===== src/rtl/cpu_pkg.sv =====
// Shared definitions for the 8-bit multi-cycle CPU.
// The datapath, the control sequencer and the display decoder all use this package.
// Contents:
//   - opcode constants, taken from instr[7:6]
//   - controller state encodings, also shown on the debug display
//   - PC mux select codes
//   - ctrl_t: the bundle of datapath strobes and mux selects
//   - is_retire(): tells whether a state/opcode pair is the last step of an instruction
package cpu_pkg;

    localparam logic [1:0] OP_ADD = 2'b00;
    localparam logic [1:0] OP_LW  = 2'b01;
    localparam logic [1:0] OP_SW  = 2'b10;
    localparam logic [1:0] OP_JMP = 2'b11;

    localparam logic [2:0] S_FETCH  = 3'd0;
    localparam logic [2:0] S_DECODE = 3'd1;
    localparam logic [2:0] S_EXEC   = 3'd2;
    localparam logic [2:0] S_MEM    = 3'd3;
    localparam logic [2:0] S_WB     = 3'd4;
    localparam logic [2:0] S_HALT   = 3'd5;

    localparam logic [1:0] PC_SRC_INC = 2'b00;
    localparam logic [1:0] PC_SRC_JMP = 2'b01;

    typedef struct packed {
        logic       ir_we;
        logic       pc_we;
        logic [1:0] pc_src;
        logic       rf_we;
        logic       reg_dst;
        logic       alu_src;
        logic       mem_re;
        logic       mem_we;
        logic       mem_to_reg;
    } ctrl_t;

    // Each instruction retires in its final state:
    //   JMP in DECODE, SW in MEM, ADD and LW in WB.
    function automatic logic is_retire(input logic [2:0] st, input logic [1:0] op);
        return ((st == S_DECODE) && (op == OP_JMP)) ||
               ((st == S_MEM)    && (op == OP_SW))  ||
               (st == S_WB);
    endfunction

endpackage


===== src/rtl/ctrl_decode.sv =====
// Combinational output decoder for the multi-cycle controller.
// Ports:
//   state   in   current controller state
//   opcode  in   opcode latched during FETCH
//   step_en in   advance pulse; every write strobe is qualified by it
//   ctrl    out  datapath strobes and mux selects
// Mux selects are Moore outputs, decoded from state and opcode only.
// Write strobes are additionally ANDed with step_en.
// As a result, each write happens exactly once per state, however long
// the controller waits in that state between step pulses.
module ctrl_decode
    import cpu_pkg::*;
(
    input  logic [2:0] state,
    input  logic [1:0] opcode,
    input  logic       step_en,
    output ctrl_t      ctrl
);

    always_comb begin
        ctrl = '0;
        case (state)
            S_FETCH: begin
                ctrl.ir_we  = step_en;
                ctrl.pc_we  = step_en;
                ctrl.pc_src = PC_SRC_INC;
            end
            S_DECODE: begin
                if (opcode == OP_JMP) begin
                    ctrl.pc_we  = step_en;
                    ctrl.pc_src = PC_SRC_JMP;
                end
            end
            S_EXEC: begin
                ctrl.alu_src = (opcode != OP_ADD);
            end
            S_MEM: begin
                ctrl.alu_src = 1'b1;
                ctrl.mem_re  = (opcode == OP_LW);
                ctrl.mem_we  = (opcode == OP_SW) && step_en;
            end
            S_WB: begin
                ctrl.rf_we      = step_en;
                ctrl.reg_dst    = (opcode == OP_ADD);
                ctrl.mem_to_reg = (opcode == OP_LW);
                // Keep the memory read enabled so its data is stable for write-back.
                ctrl.mem_re     = (opcode == OP_LW);
            end
            default: ctrl = '0;
        endcase
    end

endmodule


===== src/rtl/multicycle_ctrl.sv =====
// Multi-cycle control sequencer for the 8-bit CPU datapath.
// Each instruction steps through FETCH, DECODE, EXEC, MEM and WB.
// The controller moves to the next step only on step_en pulses.
// It also counts retired instructions and can halt cleanly at an
// instruction boundary.
// Ports:
//   clk, Reset          clock; synchronous active-high reset
//   step_en             advance pulse from the clock divider
//   instr               instruction memory data at the current PC
//   halt_req            level; stop once the current instruction retires
//   ir_we .. mem_to_reg datapath strobes and mux selects
//   state               current state (registered), for the display
//   instr_done          combinational pulse on the retiring step
//   retired             retired-instruction count (registered, wraps)
//   halted              controller is in HALT (registered)
module multicycle_ctrl
    import cpu_pkg::*;
#(
    parameter int OP_W  = 2,
    parameter int CNT_W = 8
) (
    input  logic             clk,
    input  logic             Reset,
    input  logic             step_en,
    input  logic [7:0]       instr,
    input  logic             halt_req,
    output logic             ir_we,
    output logic             pc_we,
    output logic [1:0]       pc_src,
    output logic             rf_we,
    output logic             reg_dst,
    output logic             alu_src,
    output logic             mem_re,
    output logic             mem_we,
    output logic             mem_to_reg,
    output logic [2:0]       state,
    output logic             instr_done,
    output logic [CNT_W-1:0] retired,
    output logic             halted
);

    logic [2:0]       state_q;
    logic [2:0]       state_d;
    logic [OP_W-1:0]  opcode_q;
    logic [CNT_W-1:0] retired_q;
    logic             halted_q;
    logic             retire;
    logic [2:0]       done_target;
    ctrl_t            ctrl;
    ctrl_t            ctrl_g;

    ctrl_decode u_decode (
        .state   (state_q),
        .opcode  (opcode_q),
        .step_en (step_en),
        .ctrl    (ctrl)
    );

    assign retire      = is_retire(state_q, opcode_q) && step_en && !Reset;
    assign done_target = halt_req ? S_HALT : S_FETCH;

    always_comb begin
        state_d = state_q;
        case (state_q)
            S_FETCH:  if (step_en) state_d = S_DECODE;
            S_DECODE: if (step_en) state_d = (opcode_q == OP_JMP) ? done_target : S_EXEC;
            S_EXEC:   if (step_en) state_d = (opcode_q == OP_ADD) ? S_WB : S_MEM;
            S_MEM: begin
                if (step_en) begin
                    if (opcode_q == OP_LW)      state_d = S_WB;
                    else if (opcode_q == OP_SW) state_d = done_target;
                    else                        state_d = S_FETCH;
                end
            end
            S_WB:     if (step_en) state_d = done_target;
            S_HALT:   if (step_en && !halt_req) state_d = S_FETCH;
            // Unused codes recover to FETCH without waiting for a step.
            default:  state_d = S_FETCH;
        endcase
    end

    always_ff @(posedge clk) begin
        if (Reset) begin
            state_q   <= S_FETCH;
            opcode_q  <= '0;
            retired_q <= '0;
            halted_q  <= 1'b0;
        end else begin
            state_q  <= state_d;
            halted_q <= (state_d == S_HALT);
            if ((state_q == S_FETCH) && step_en)
                opcode_q <= instr[7 -: OP_W];
            if (retire)
                retired_q <= retired_q + CNT_W'(1);
        end
    end

    // Reset overrides the decoder, so nothing is written while Reset is held.
    assign ctrl_g = Reset ? '0 : ctrl;

    assign ir_we      = ctrl_g.ir_we;
    assign pc_we      = ctrl_g.pc_we;
    assign pc_src     = ctrl_g.pc_src;
    assign rf_we      = ctrl_g.rf_we;
    assign reg_dst    = ctrl_g.reg_dst;
    assign alu_src    = ctrl_g.alu_src;
    assign mem_re     = ctrl_g.mem_re;
    assign mem_we     = ctrl_g.mem_we;
    assign mem_to_reg = ctrl_g.mem_to_reg;
    assign state      = state_q;
    assign instr_done = retire;
    assign retired    = retired_q;
    assign halted     = halted_q;

endmodule


===== config.mk =====
export PLATFORM = ihp-sg13g2
export DESIGN_NAME = multicycle_ctrl
export DESIGN_NICKNAME = d
export VERILOG_FILES = /design/src/rtl/cpu_pkg.sv /design/src/rtl/ctrl_decode.sv /design/src/rtl/multicycle_ctrl.sv
export SDC_FILE = /design/constraint.sdc
export NUM_CORES = 1
export LEC_CHECK = 0
export ABC_CLOCK_PERIOD_IN_PS = 1670
export BUFFER_PORTS_ARGS = -buffer_cell sg13g2_buf_4
export CAP_MARGIN = 5
export CELL_PAD_IN_SITES_DETAIL_PLACEMENT = 1
export CELL_PAD_IN_SITES_GLOBAL_PLACEMENT = 1
export CORE_MARGIN = 22
export CORE_UTILIZATION = 40
export CTS_BUF_LIST = sg13g2_buf_2 sg13g2_buf_4 sg13g2_buf_8
export DETAILED_ROUTE_END_ITERATION = 10
export PLACE_DENSITY = 0.83
export SLEW_MARGIN = 25
export SYNTH_ARGS = -nofsm -noshare
export SYNTH_HDL_FRONTEND = slang
export SYNTH_SLANG_ARGS = --single-unit

===== constraint.sdc =====
create_clock -name clk -period 1.67 [get_ports clk]
set_clock_uncertainty 0.1 [all_clocks]
set_input_delay 0.0835 -clock clk [delete_from_list [all_inputs] [get_ports clk]]
set_output_delay 0.0835 -clock clk [all_outputs]
set_load 0.05 [all_outputs]

==> impl_metrics.yaml, run 1 <==
run_status:
  status: "completed"
synthesis:
  synthFlopType: "dfrbpq_1"
  yosysTopAreaCellShare_pct: 39.2
  syn_area_um2: 1750
  synth-seq-area-share_pct: 39.2
  syn_inst: 119
  synth_warnings: 1
  yosys.area.top_type: "dfrbpq_1"
  synthTopCellsByArea: "dfrbpq_1 (39%), nor2_1 (6.2%), a21oi_1 (6.2%)"
  ys_types: 31
  synth_seq_cells: 14
  postSynthAreaPerCell_um2: 14.7
min_path:
  holdPathEnd: "state[1]$_SDFF_PP0_"
  worstHoldPathType: "in2reg"
  min_from: "step_en"
  hold_depth: 3
placed_design:
  post-place-ws_ns: 0.402
  port-buffer-count: 27
  gp_congestion: 0.521
  dp_hpwl_um: 3330
floorplan:
  nWellTaps: 0
  rows: 17
  coreArea_um2: 4230
  fp.dieW_um: 110
  initial_core_util_pct: 41.4
  dieArea_um2: 12100
  die_height_um: 110
  io_pins: 35
pwr:
  p_leak_nw: 121
  pwr_density_cell_nw_per_um2: 303
  vdd_drop_max_mv: 2.51
clocking:
  clock_path_buffers: 2
  clk_latency_ns: 0.18
  h-tree-depth: 1
  cts-buffers-inserted: 3
  post_cts_resized: 0
  postCtsSetupRepairBufs: 0
  cts_tree: "built"
  cts_root_buf: "buf_2"
  cts_sinks: 14
  path_clk_slew_ns: 0.09
routing:
  drtIter0Drc: 61
  ant_nets: 0
  totalWireLength_um: 3930
  remaining_drc_errors: 0
  vias: 952
  wl_per_cell_um: 24.2
  viasPerCell: 5.88
  firstDrtPassIters: 4
layout:
  final_cell_mix: "buf_4 (27), nor2_1 (15), dfrbpq_1 (14), tiehi (14), a21oi_1 (12)"
  area_growth_pct: 26.6
  fin_nets: 176
  drive_gt1_share_pct: 20.4
  diodes: 0
  final_core_util_pct: 52.5
  layout_commonest_cell: "buf_4"
sta:
  whs_ns: 0.0481
  max_freq_mhz: 723
  report.final.slew_viol_count: 0
  tightest_slew_ns: 0.291
  period_share_pct: 82.9
  slew_headroom_pct: 88.4
  setup_slack_ns: 0.286
  period_needed_ns: 1.38
  hold_viol_final: 0
  setup_viol: 0
  setup_tns_ns: 0
  drv_fanout: 0
  rsz0062_at_grt: "no"
worst_setup_path:
  path_delay_family: "simple AND/OR/NAND/NOR gates"
  path_max_fanout: 7
  cp_slowest_stage_delay_ns: 0.26
  end_kind: "primary output"
  path_buf_inv: 1
  cpMostUsedCell: "nor2_1"
  cpMaxStageDelayCell: "dfrbpq_1"
  crit_required_ns: 1.49
  crit_path_start_kind: "register"
  worst-r2r-setup-slack_ns: 0.38
  r2r_cells: 4
  r2r-start: "state[0]$_SDFF_PP0_"
  arrival_ns: 1.20
  r2r-end: "retired[7]$_SDFFE_PP0P_"
  crit_chain: "nor2_1 -> nand3b_1 -> nor2_1 -> or2_1 -> buf_4"
  path_class: "reg2out"
global_routing:
  grt_overflow_total: 0
  grt_start_max_net_pins: 9
  grt_pass1_wl_um: 6450
  grt_pass1_vias: 1004
  grtUsageTotal_pct: 4.75
  antenna_found_initial: 0
flow_run:
  maxCapViolCount: 0
## worst max path at each step
| stage | from | end | depth (start not counted) |
|---|---|---|---|
| finish | state[1]$_SDFF_PP0_ | pc_we | 5 |
| global route | state[1]$_SDFF_PP0_ | pc_we | 5 |
| CTS | state[1]$_SDFF_PP0_ | pc_we | 5 |
| detailed placement | state[0]$_SDFF_PP0_ | retired[7]$_SDFFE_PP0P_ | 4 |
| global placement | state[0]$_SDFF_PP0_ | retired[7]$_SDFFE_PP0P_ | 4 |
| floorplan | state[0]$_SDFF_PP0_ | pc_we | 5 |
## area by class of cell
class | count | area [µm²]
Timing Repair Buffer | 35 | 459
Multi-Input combinational cell | 91 | 914
Clock buffer | 3 | 27.2
Inverter | 4 | 21.8
Sequential cell | 14 | 686
Tie cell | 15 | 109
Fill cell | 305 | 2010
## sequential cells by signal, indices dropped and copies added, names as in the netlist
signal	count
state	3
halted	1
retired	8
opcode_q	2
## per-layer routing
metal   global-route usage, %  wire (µm)
Metal5                      0          0
Metal4                  0.238         92
Metal3                   7.32       1720
Metal2                   12.1       2110
## power breakdown
group	total, mW	switching, mW	internal (mW)
clock	0.107	0.0709	0.0364
combinational	0.100	0.0616	0.0389
sequential	0.463	0.00683	0.456
total	0.671	0.139	0.532
## Yosys cell counts, types with 2 or more instances
master	count
nor2b_1	6
xor2_1	2
nand2b_1	4
a21oi_1	12
nor2_1	15
buf_1	5
nor4_1	3
nand3_1	9
mux2_1	3
or3_1	3
dfrbpq_1	14
xnor2_1	4
a21o_1	2
o21ai_1	4
a22oi_1	2
inv_1	4
nor3_1	5
nand4_1	6
nand2_1	4
## tightest hold or removal path: stages
cell	delay (ns)
buf_4	0.08
a21oi_1	0.09
nor4_1	0.05
## what timing repair did
action / in CTS / in global routing
endpoints found under the hold margin: 2 / 0
endpoints found under the setup margin: 0 / 0
hold buffers: 1 / 0
## per-stage QoR
stage,instance area (µm²),total power [mW],instances
floorplan,1850,0.549,132
global placement,2170,0.569,158
detailed placement,2170,0.572,158
CTS,2220,0.675,162
global route,2220,0.696,162
finish,2220,0.671,162
## kinds of logic (layout without fill, tap and decap cells)
kind of cell,Yosys count,after routing,synth area share [%]
and+or+nand+nor,61,61,32.3
DFF,14,14,39.2
buffers and inverters,12,42,7.77
xor gates and xnor gates,6,6,4.97
muxes,3,3,3.11
other,2,15,0.829
AOI/OAI and AO/OA,21,21,11.8
Power figures use the tool's default switching activity.
==> run 2, diff against run 1 <==
--- a/config.mk
+++ b/config.mk
@@ -5,7 +5,7 @@
 export SDC_FILE = /design/constraint.sdc
 export NUM_CORES = 1
 export LEC_CHECK = 0
-export ABC_CLOCK_PERIOD_IN_PS = 1670
+export ABC_CLOCK_PERIOD_IN_PS = 1350
 export BUFFER_PORTS_ARGS = -buffer_cell sg13g2_buf_4
 export CAP_MARGIN = 5
 export CELL_PAD_IN_SITES_DETAIL_PLACEMENT = 1
==> constraint.sdc (replaced) <==
create_clock -name clk -period 1.35 [get_ports clk]
set_clock_uncertainty 0.1 [all_clocks]
set_input_delay 0.0675 -clock clk [delete_from_list [all_inputs] [get_ports clk]]
set_output_delay 0.0675 -clock clk [all_outputs]
set_load 0.05 [all_outputs]
==> run 2 against run 1 <==
  * Utilization grew 1.6 points
  * Cell count grew 3.1%
  * Global-route usage grew 0.34 points
  * Sequential power grew 24%
  * Worst hold slack lost 0.012 ns
  * Critical path type is now reg2reg
  * Largest cell class unchanged
==> impl_metrics.yaml, run 2 (synthesis results as in run 1) <==
run_status:
  status: "completed"
layout:
  largest_reg_flops: 8
  drive_gt1_share_pct: 26.9
  diodes: 0
  final_cell_mix: "buf_4 (27), tiehi (14), nor2_1 (13)"
  layoutNonFillerInstCount: 167
  fin_nets: 180
  area_growth_pct: 30.5
  fillers: 310
  layout_commonest_cell: "buf_4"
min_path:
  worstHoldPathType: "in2reg"
sta:
  hold_viol_final: 0
  report.final.slew_viol_count: 0
  drv_fanout: 0
  tightest_slew_ns: 0.252
  period_needed_ns: 1.29
  setup_viol: 0
  max_freq_mhz: 773
  whs_ns: 0.0362
  slew_headroom_pct: 90.0
  setup_slack_ns: 0.0558
  period_share_pct: 95.9
clocking:
  clk_latency_ns: 0.19
  h-tree-depth: 1
  clock_path_buffers: 2
  cts_root_buf: "buf_2"
  cts-buffers-inserted: 3
  cts_tree: "built"
  cts_sinks: 14
  path_clk_slew_ns: 0.09
floorplan:
  nWellTaps: 0
  coreArea_um2: 4230
  die_height_um: 110
  io_pins: 35
  dieArea_um2: 12100
  rows: 17
  fp.dieW_um: 110
  initial_core_util_pct: 41.4
worst_setup_path:
  arrival_ns: 1.25
  cp_slowest_stage_delay_ns: 0.24
  crit_required_ns: 1.31
  r2r-start: "state[0]$_SDFF_PP0_"
  path_class: "reg2reg"
  crit_path_start_kind: "register"
  path_max_fanout: 7
  r2r_cells: 6
  crit_end: "retired[5]$_SDFFE_PP0P_"
  end_kind: "register"
  crit_start: "state[0]$_SDFF_PP0_"
  crit_chain: "nor2b_2 -> nand4_1 -> buf_1 -> a21oi_2 -> nand3_1 -> a21oi_1"
  worst-r2r-setup-slack_ns: 0.06
  r2r-end: "retired[5]$_SDFFE_PP0P_"
  cpMaxStageDelayCell: "dfrbpq_2"
flow_run:
  maxCapViolCount: 0
global_routing:
  antenna_found_initial: 0
  grt_pass1_vias: 1054
  grtUsageTotal_pct: 5.09
  grt_start_max_net_pins: 9
  grt_overflow_total: 0
  grt_pass1_wl_um: 6800
pwr:
  vdd_drop_max_mv: 2.66
  p_comb_share_pct: 15.3
  finalPower_uw: 858
  p_clk_share_pct: 17.7
  seq_power_share_pct: 66.9
  p_sw_uw: 182
  p_sw_share_pct: 21.2
  internal_power_uw: 676
  pwr_density_cell_nw_per_um2: 376
  p_leak_nw: 116
routing:
  wl_per_cell_um: 25.6
  ant_nets: 0
  drtIter0Drc: 86
  vias: 966
  totalWireLength_um: 4280
  viasPerCell: 5.78
  firstDrtPassIters: 4
  remaining_drc_errors: 0
placed_design:
  port-buffer-count: 27
  dp_hpwl_um: 3290
  post-place-ws_ns: 0.156
  dp_cells: 162
  gp_congestion: 0.531
==> run 2: cell count changes in the layout (fill, tap and decap cells not counted) <==
cell           change
buf_2              +4
dfrbpq_1           -3
dfrbpq_2           +3
buf_1              +2
nor2_1             -2
nor2_2             +2
a21oi_1            -1
a21oi_2            +1
dlygate4sd3_1      -1
nor2b_1            -1
nor2b_2            +1
nor4_1             -1
nor4_2             +1
==> run 2: worst min path at each step <==
stage                 startpoint                       end  slack [ns]  cells past startpoint
5_1_grt                 instr[7]  opcode_q[1]$_SDFFE_PP0P_        0.03                      3
3_5_place_dp   halted$_SDFF_PP0_                    halted        0.22                      1
6_report                 step_en       state[1]$_SDFF_PP0_        0.04                      3
3_3_place_gp             step_en       state[1]$_SDFF_PP0_        0.21                      3
2_1_floorplan              Reset       state[0]$_SDFF_PP0_        0.10                      2
4_1_cts                 instr[6]  opcode_q[0]$_SDFFE_PP0P_        0.03                      3
==> run 2: area by class of cell <==
class	count	area, µm²	share of cell area [%]
tie cells	15	109	4.77
repair buffers	39	484	21.2
clock buffers	4	36.3	1.59
multi-input cells	91	942	41.2
inverters	4	21.8	0.953
flip-flops and latches	14	691	30.3
==> run 2: repair_timing <==
item,in CTS,in global routing
setup buffers,1,0
hold buffers,0,0
pin swaps,1,0
gates resized for setup,2,5
endpoints found under the setup margin,1,6
==> run 2: metal layers <==
layer   GRT usage (%)  wire, µm
Metal5              0         0
Metal4              0        64
Metal3           7.17      1730
Metal2           14.1      2480
==> run 2: metrics by stage <==
step / setup TNS, ns / instance area, µm² / util, %
after floorplan: 0 / 1870 / -
after global placement: 0 / 2220 / 52.6
after detailed placement: 0 / 2220 / 52.6
after CTS: 0 / 2270 / 53.8
after global routing: -0.00269 / 2280 / 54.1
final: 0 / 2280 / 54.1
==> run 2: critical path, delay by kind of cell, from the launching register on <==
kind                   cells  cell delay, ns
AND/OR/NAND/NOR            3            0.46
flip-flops                 1            0.24
AO/OA/AOI/OAI              2            0.22
buffers and inverters      1            0.15
==> run 2: power groups by stage <==
| stage | combinational, mW | clock [mW] | sequential (mW) |
|---|---|---|---|
| floorplan | 0.0894 | 0 | 0.592 |
| global placement | 0.121 | 0 | 0.587 |
| detailed placement | 0.126 | 0 | 0.587 |
| CTS | 0.129 | 0.157 | 0.572 |
| global route | 0.144 | 0.168 | 0.574 |
| finish | 0.131 | 0.152 | 0.574 |
==> run 3, diff against run 2 <==
--- a/config.mk
+++ b/config.mk
@@ -5,6 +5,7 @@
 export SDC_FILE = /design/constraint.sdc
 export NUM_CORES = 1
 export LEC_CHECK = 0
+export ABC_AREA = 1
 export ABC_CLOCK_PERIOD_IN_PS = 1350
 export BUFFER_PORTS_ARGS = -buffer_cell sg13g2_buf_4
 export CAP_MARGIN = 5
@@ -14,7 +15,7 @@
 export CORE_UTILIZATION = 40
 export CTS_BUF_LIST = sg13g2_buf_2 sg13g2_buf_4 sg13g2_buf_8
 export DETAILED_ROUTE_END_ITERATION = 10
-export PLACE_DENSITY = 0.83
+export PLACE_DENSITY = 0.84
 export SLEW_MARGIN = 25
 export SYNTH_ARGS = -nofsm -noshare
 export SYNTH_HDL_FRONTEND = slang
==> run 3 against run 2 <==
  * Worst hold slack better by 0.036 ns
  * Clock power down 4%
  * Wire length up 0.37%
  * Combinational power up 9.9%
  * Via count up 2.7%
  * Synthesized area up 2.6%
  * Design area up 9.1%
  * Critical path type is now reg2out
  * Critical endpoint is now instr_done
  * Largest cell class unchanged
  * Largest power group unchanged
==> impl_metrics.yaml, run 3 <==
run_status:
  status: "completed"
floorplan:
  nWellTaps: 0
  io_pins: 35
  coreArea_um2: 4290
  dieArea_um2: 12300
  initial_core_util_pct: 41.9
  die_height_um: 111
  fp.dieW_um: 111
  rows: 17
worst_setup_path:
  crit_end: "instr_done"
  r2r-end: "halted$_SDFF_PP0_"
  cp.depth: 8
  r2r-start: "state[1]$_SDFF_PP0_"
  path_buf_inv: 3
  r2r_cells: 8
  worst-r2r-setup-slack_ns: 0.12
  cp_slowest_stage_delay_ns: 0.25
  end_kind: "primary output"
  crit_chain: "inv_4 -> nor2_2 -> nand3_1 -> nor2_2 -> nand2_2 -> nand2_2 -> buf_8 -> buf_4"
  arrival_ns: 1.14
  path_max_fanout: 7
  crit_path_start_kind: "register"
  cpMaxStageDelayCell: "dfrbpq_2"
  path_class: "reg2out"
  path_delay_family: "simple AND/OR/NAND/NOR gates"
  crit_required_ns: 1.18
  crit_start: "state[0]$_SDFF_PP0_"
sta:
  period_share_pct: 96.7
  period_needed_ns: 1.30
  max_freq_mhz: 766
  slew_headroom_pct: 90.1
  hold_viol_final: 0
  rsz0062_at_grt: "yes"
  tightest_slew_ns: 0.248
  whs_ns: 0.0718
  report.final.slew_viol_count: 0
  setup_viol: 0
  drv_fanout: 0
placed_design:
  dp_hpwl_um: 3310
  gp_congestion: 0.524
  port-buffer-count: 27
  placed_cell_area_um2: 2310
min_path:
  worstHoldPathType: "in2reg"
layout:
  drive_gt1_share_pct: 38.9
  fin_nets: 206
  layout_commonest_cell: "buf_4"
  diodes: 0
  final_cell_mix: "buf_4 (29), nand2_1 (20), tiehi (14)"
  fin_area_um2: 2490
  largest_reg_flops: 8
  area_growth_pct: 38.8
global_routing:
  grt_overflow_total: 0
  antenna_found_initial: 0
  grt_pass1_wl_um: 6500
  top_usage_layer: "Metal2"
  metal3_usage_pct: 6.00
  grt_pass1_vias: 1003
  grt.metal2_usage_pct: 14.2
  grt_start_max_net_pins: 9
  grtUsagemetal4_pct: 0
  grtUsageTotal_pct: 4.77
synthesis:
  yosys.area.top_type: "dfrbpq_1"
  syn_area_um2: 1800
  synthTopCellsByArea: "dfrbpq_1 (38%), nand2_1 (8.5%), a21oi_2 (6.5%)"
  synth_top_cells_by_count: "nand2_1 (21), dfrbpq_1 (14), inv_1 (13), nor2_1 (13), nand3_1 (12)"
  synth-seq-area-share_pct: 38.2
  synth_seq_cells: 14
  synth_most_common_cell: "nand2_1"
  synth_warnings: 1
  postSynthAreaPerCell_um2: 13.4
  syn_inst: 134
  ys_types: 28
  yosysTopAreaCellShare_pct: 38.2
  synthFlopType: "dfrbpq_1"
pwr:
  p_leak_nw: 104
  p_comb_share_pct: 16.5
  p_sw_share_pct: 21.5
  pwr_density_cell_nw_per_um2: 351
  p_clk_share_pct: 16.7
  p_sw_uw: 188
  vdd_drop_max_mv: 3.21
  internal_power_uw: 687
  seq_power_share_pct: 66.8
routing:
  ant_nets: 0
  totalWireLength_um: 4290
  drtIter0Drc: 32
  firstDrtPassIters: 4
  wl_per_cell_um: 22.2
  remaining_drc_errors: 0
  viasPerCell: 5.14
  vias: 992
clocking:
  h-tree-depth: 1
  clock_path_buffers: 2
  cts_tree: "built"
  clk_latency_ns: 0.18
  cts-buffers-inserted: 3
  cts_root_buf: "buf_2"
  cts_sinks: 14
  path_clk_slew_ns: 0.09
flow_run:
  maxCapViolCount: 0
## run 3: cell types whose count changed in the layout (fill, tap and decap cells not counted), moves of 4 or more
cell and delta:
inv_1 +9, nand2_1 +16, a21oi_2 +6, nand4_1 -4, a21oi_1 -6, nor2_2 +6
nor2b_1 -4, nand2_2 +11, buf_1 +4
## run 3: cell type report
type	instances	area (µm²)
fill	332	1790
multi-input combinational	97	962
sequential	14	695
timing repair buffer	46	588
tie	15	109
inverter	17	103
clock buffer	4	36.3
## run 3: worst min-delay path by stage
stage                  start                        to  cells past startpoint
finish                 Reset  opcode_q[1]$_SDFFE_PP0P_                      4
global route           Reset  opcode_q[1]$_SDFFE_PP0P_                      4
CTS                    Reset  opcode_q[0]$_SDFFE_PP0P_                      4
detailed placement     Reset       state[1]$_SDFF_PP0_                      2
global placement       Reset       state[1]$_SDFF_PP0_                      2
floorplan           instr[6]  opcode_q[0]$_SDFFE_PP0P_                      2
## run 3: worst register-to-register path: cells and delay by family, from the launching register on
| family | cells | stage delay [ns] |
|---|---|---|
| buf+inv | 1 | 0.08 |
| flops | 1 | 0.24 |
| simple gates | 7 | 0.67 |
## run 3: cell families (layout without fill, tap and decap cells)
| kind of cell | count (synthesis) | after routing | share of synthesized area, % |
|---|---|---|---|
| compound gates | 17 | 17 | 11.1 |
| simple gates | 76 | 76 | 38.0 |
| buf+inv | 21 | 67 | 8.69 |
| flops | 14 | 14 | 38.2 |
| xor+xnor | 4 | 4 | 3.23 |
| other cells | 2 | 15 | 0.808 |
## run 3: power groups by stage
stage	Clock (mW)	Combinational, mW	Sequential, mW
global route	0.166	0.157	0.584
global placement	0	0.118	0.597
finish	0.146	0.144	0.585
floorplan	0	0.0720	0.606
detailed placement	0	0.123	0.598
CTS	0.155	0.129	0.585
## run 3: per-layer routing
layer / wire length (µm) / part of all wire (%)
Metal2: 2670 / 62
Metal3: 1570 / 37
Metal4: 52 / 1.2
Metal5: 0 / 0
## run 3: per-stage QoR
| step | worst slack [ns] | utilization, % | setup TNS (ns) | power (mW) | cells |
|---|---|---|---|---|---|
| after CTS | 0.00222 | 56.2 | 0 | 0.869 | 184 |
| after global placement | 0.157 | 53.9 | 0 | 0.716 | 176 |
| after floorplan | -0.0508 | - | -0.388 | 0.678 | 147 |
| after detailed placement | 0.136 | 53.9 | 0 | 0.721 | 176 |
| final | 0.0451 | 58.1 | 0 | 0.875 | 193 |
| after global routing | -0.0229 | 58.1 | -0.0477 | 0.907 | 193 |
## run 3: timing repair
action / CTS / global route
resized for setup: 4 / 2
hold buffers: 3 / 0
pin swaps: 1 / 3
setup buffers: 1 / 9
hold endpoints to repair: 3 / 0
setup endpoints to repair: 2 / 6
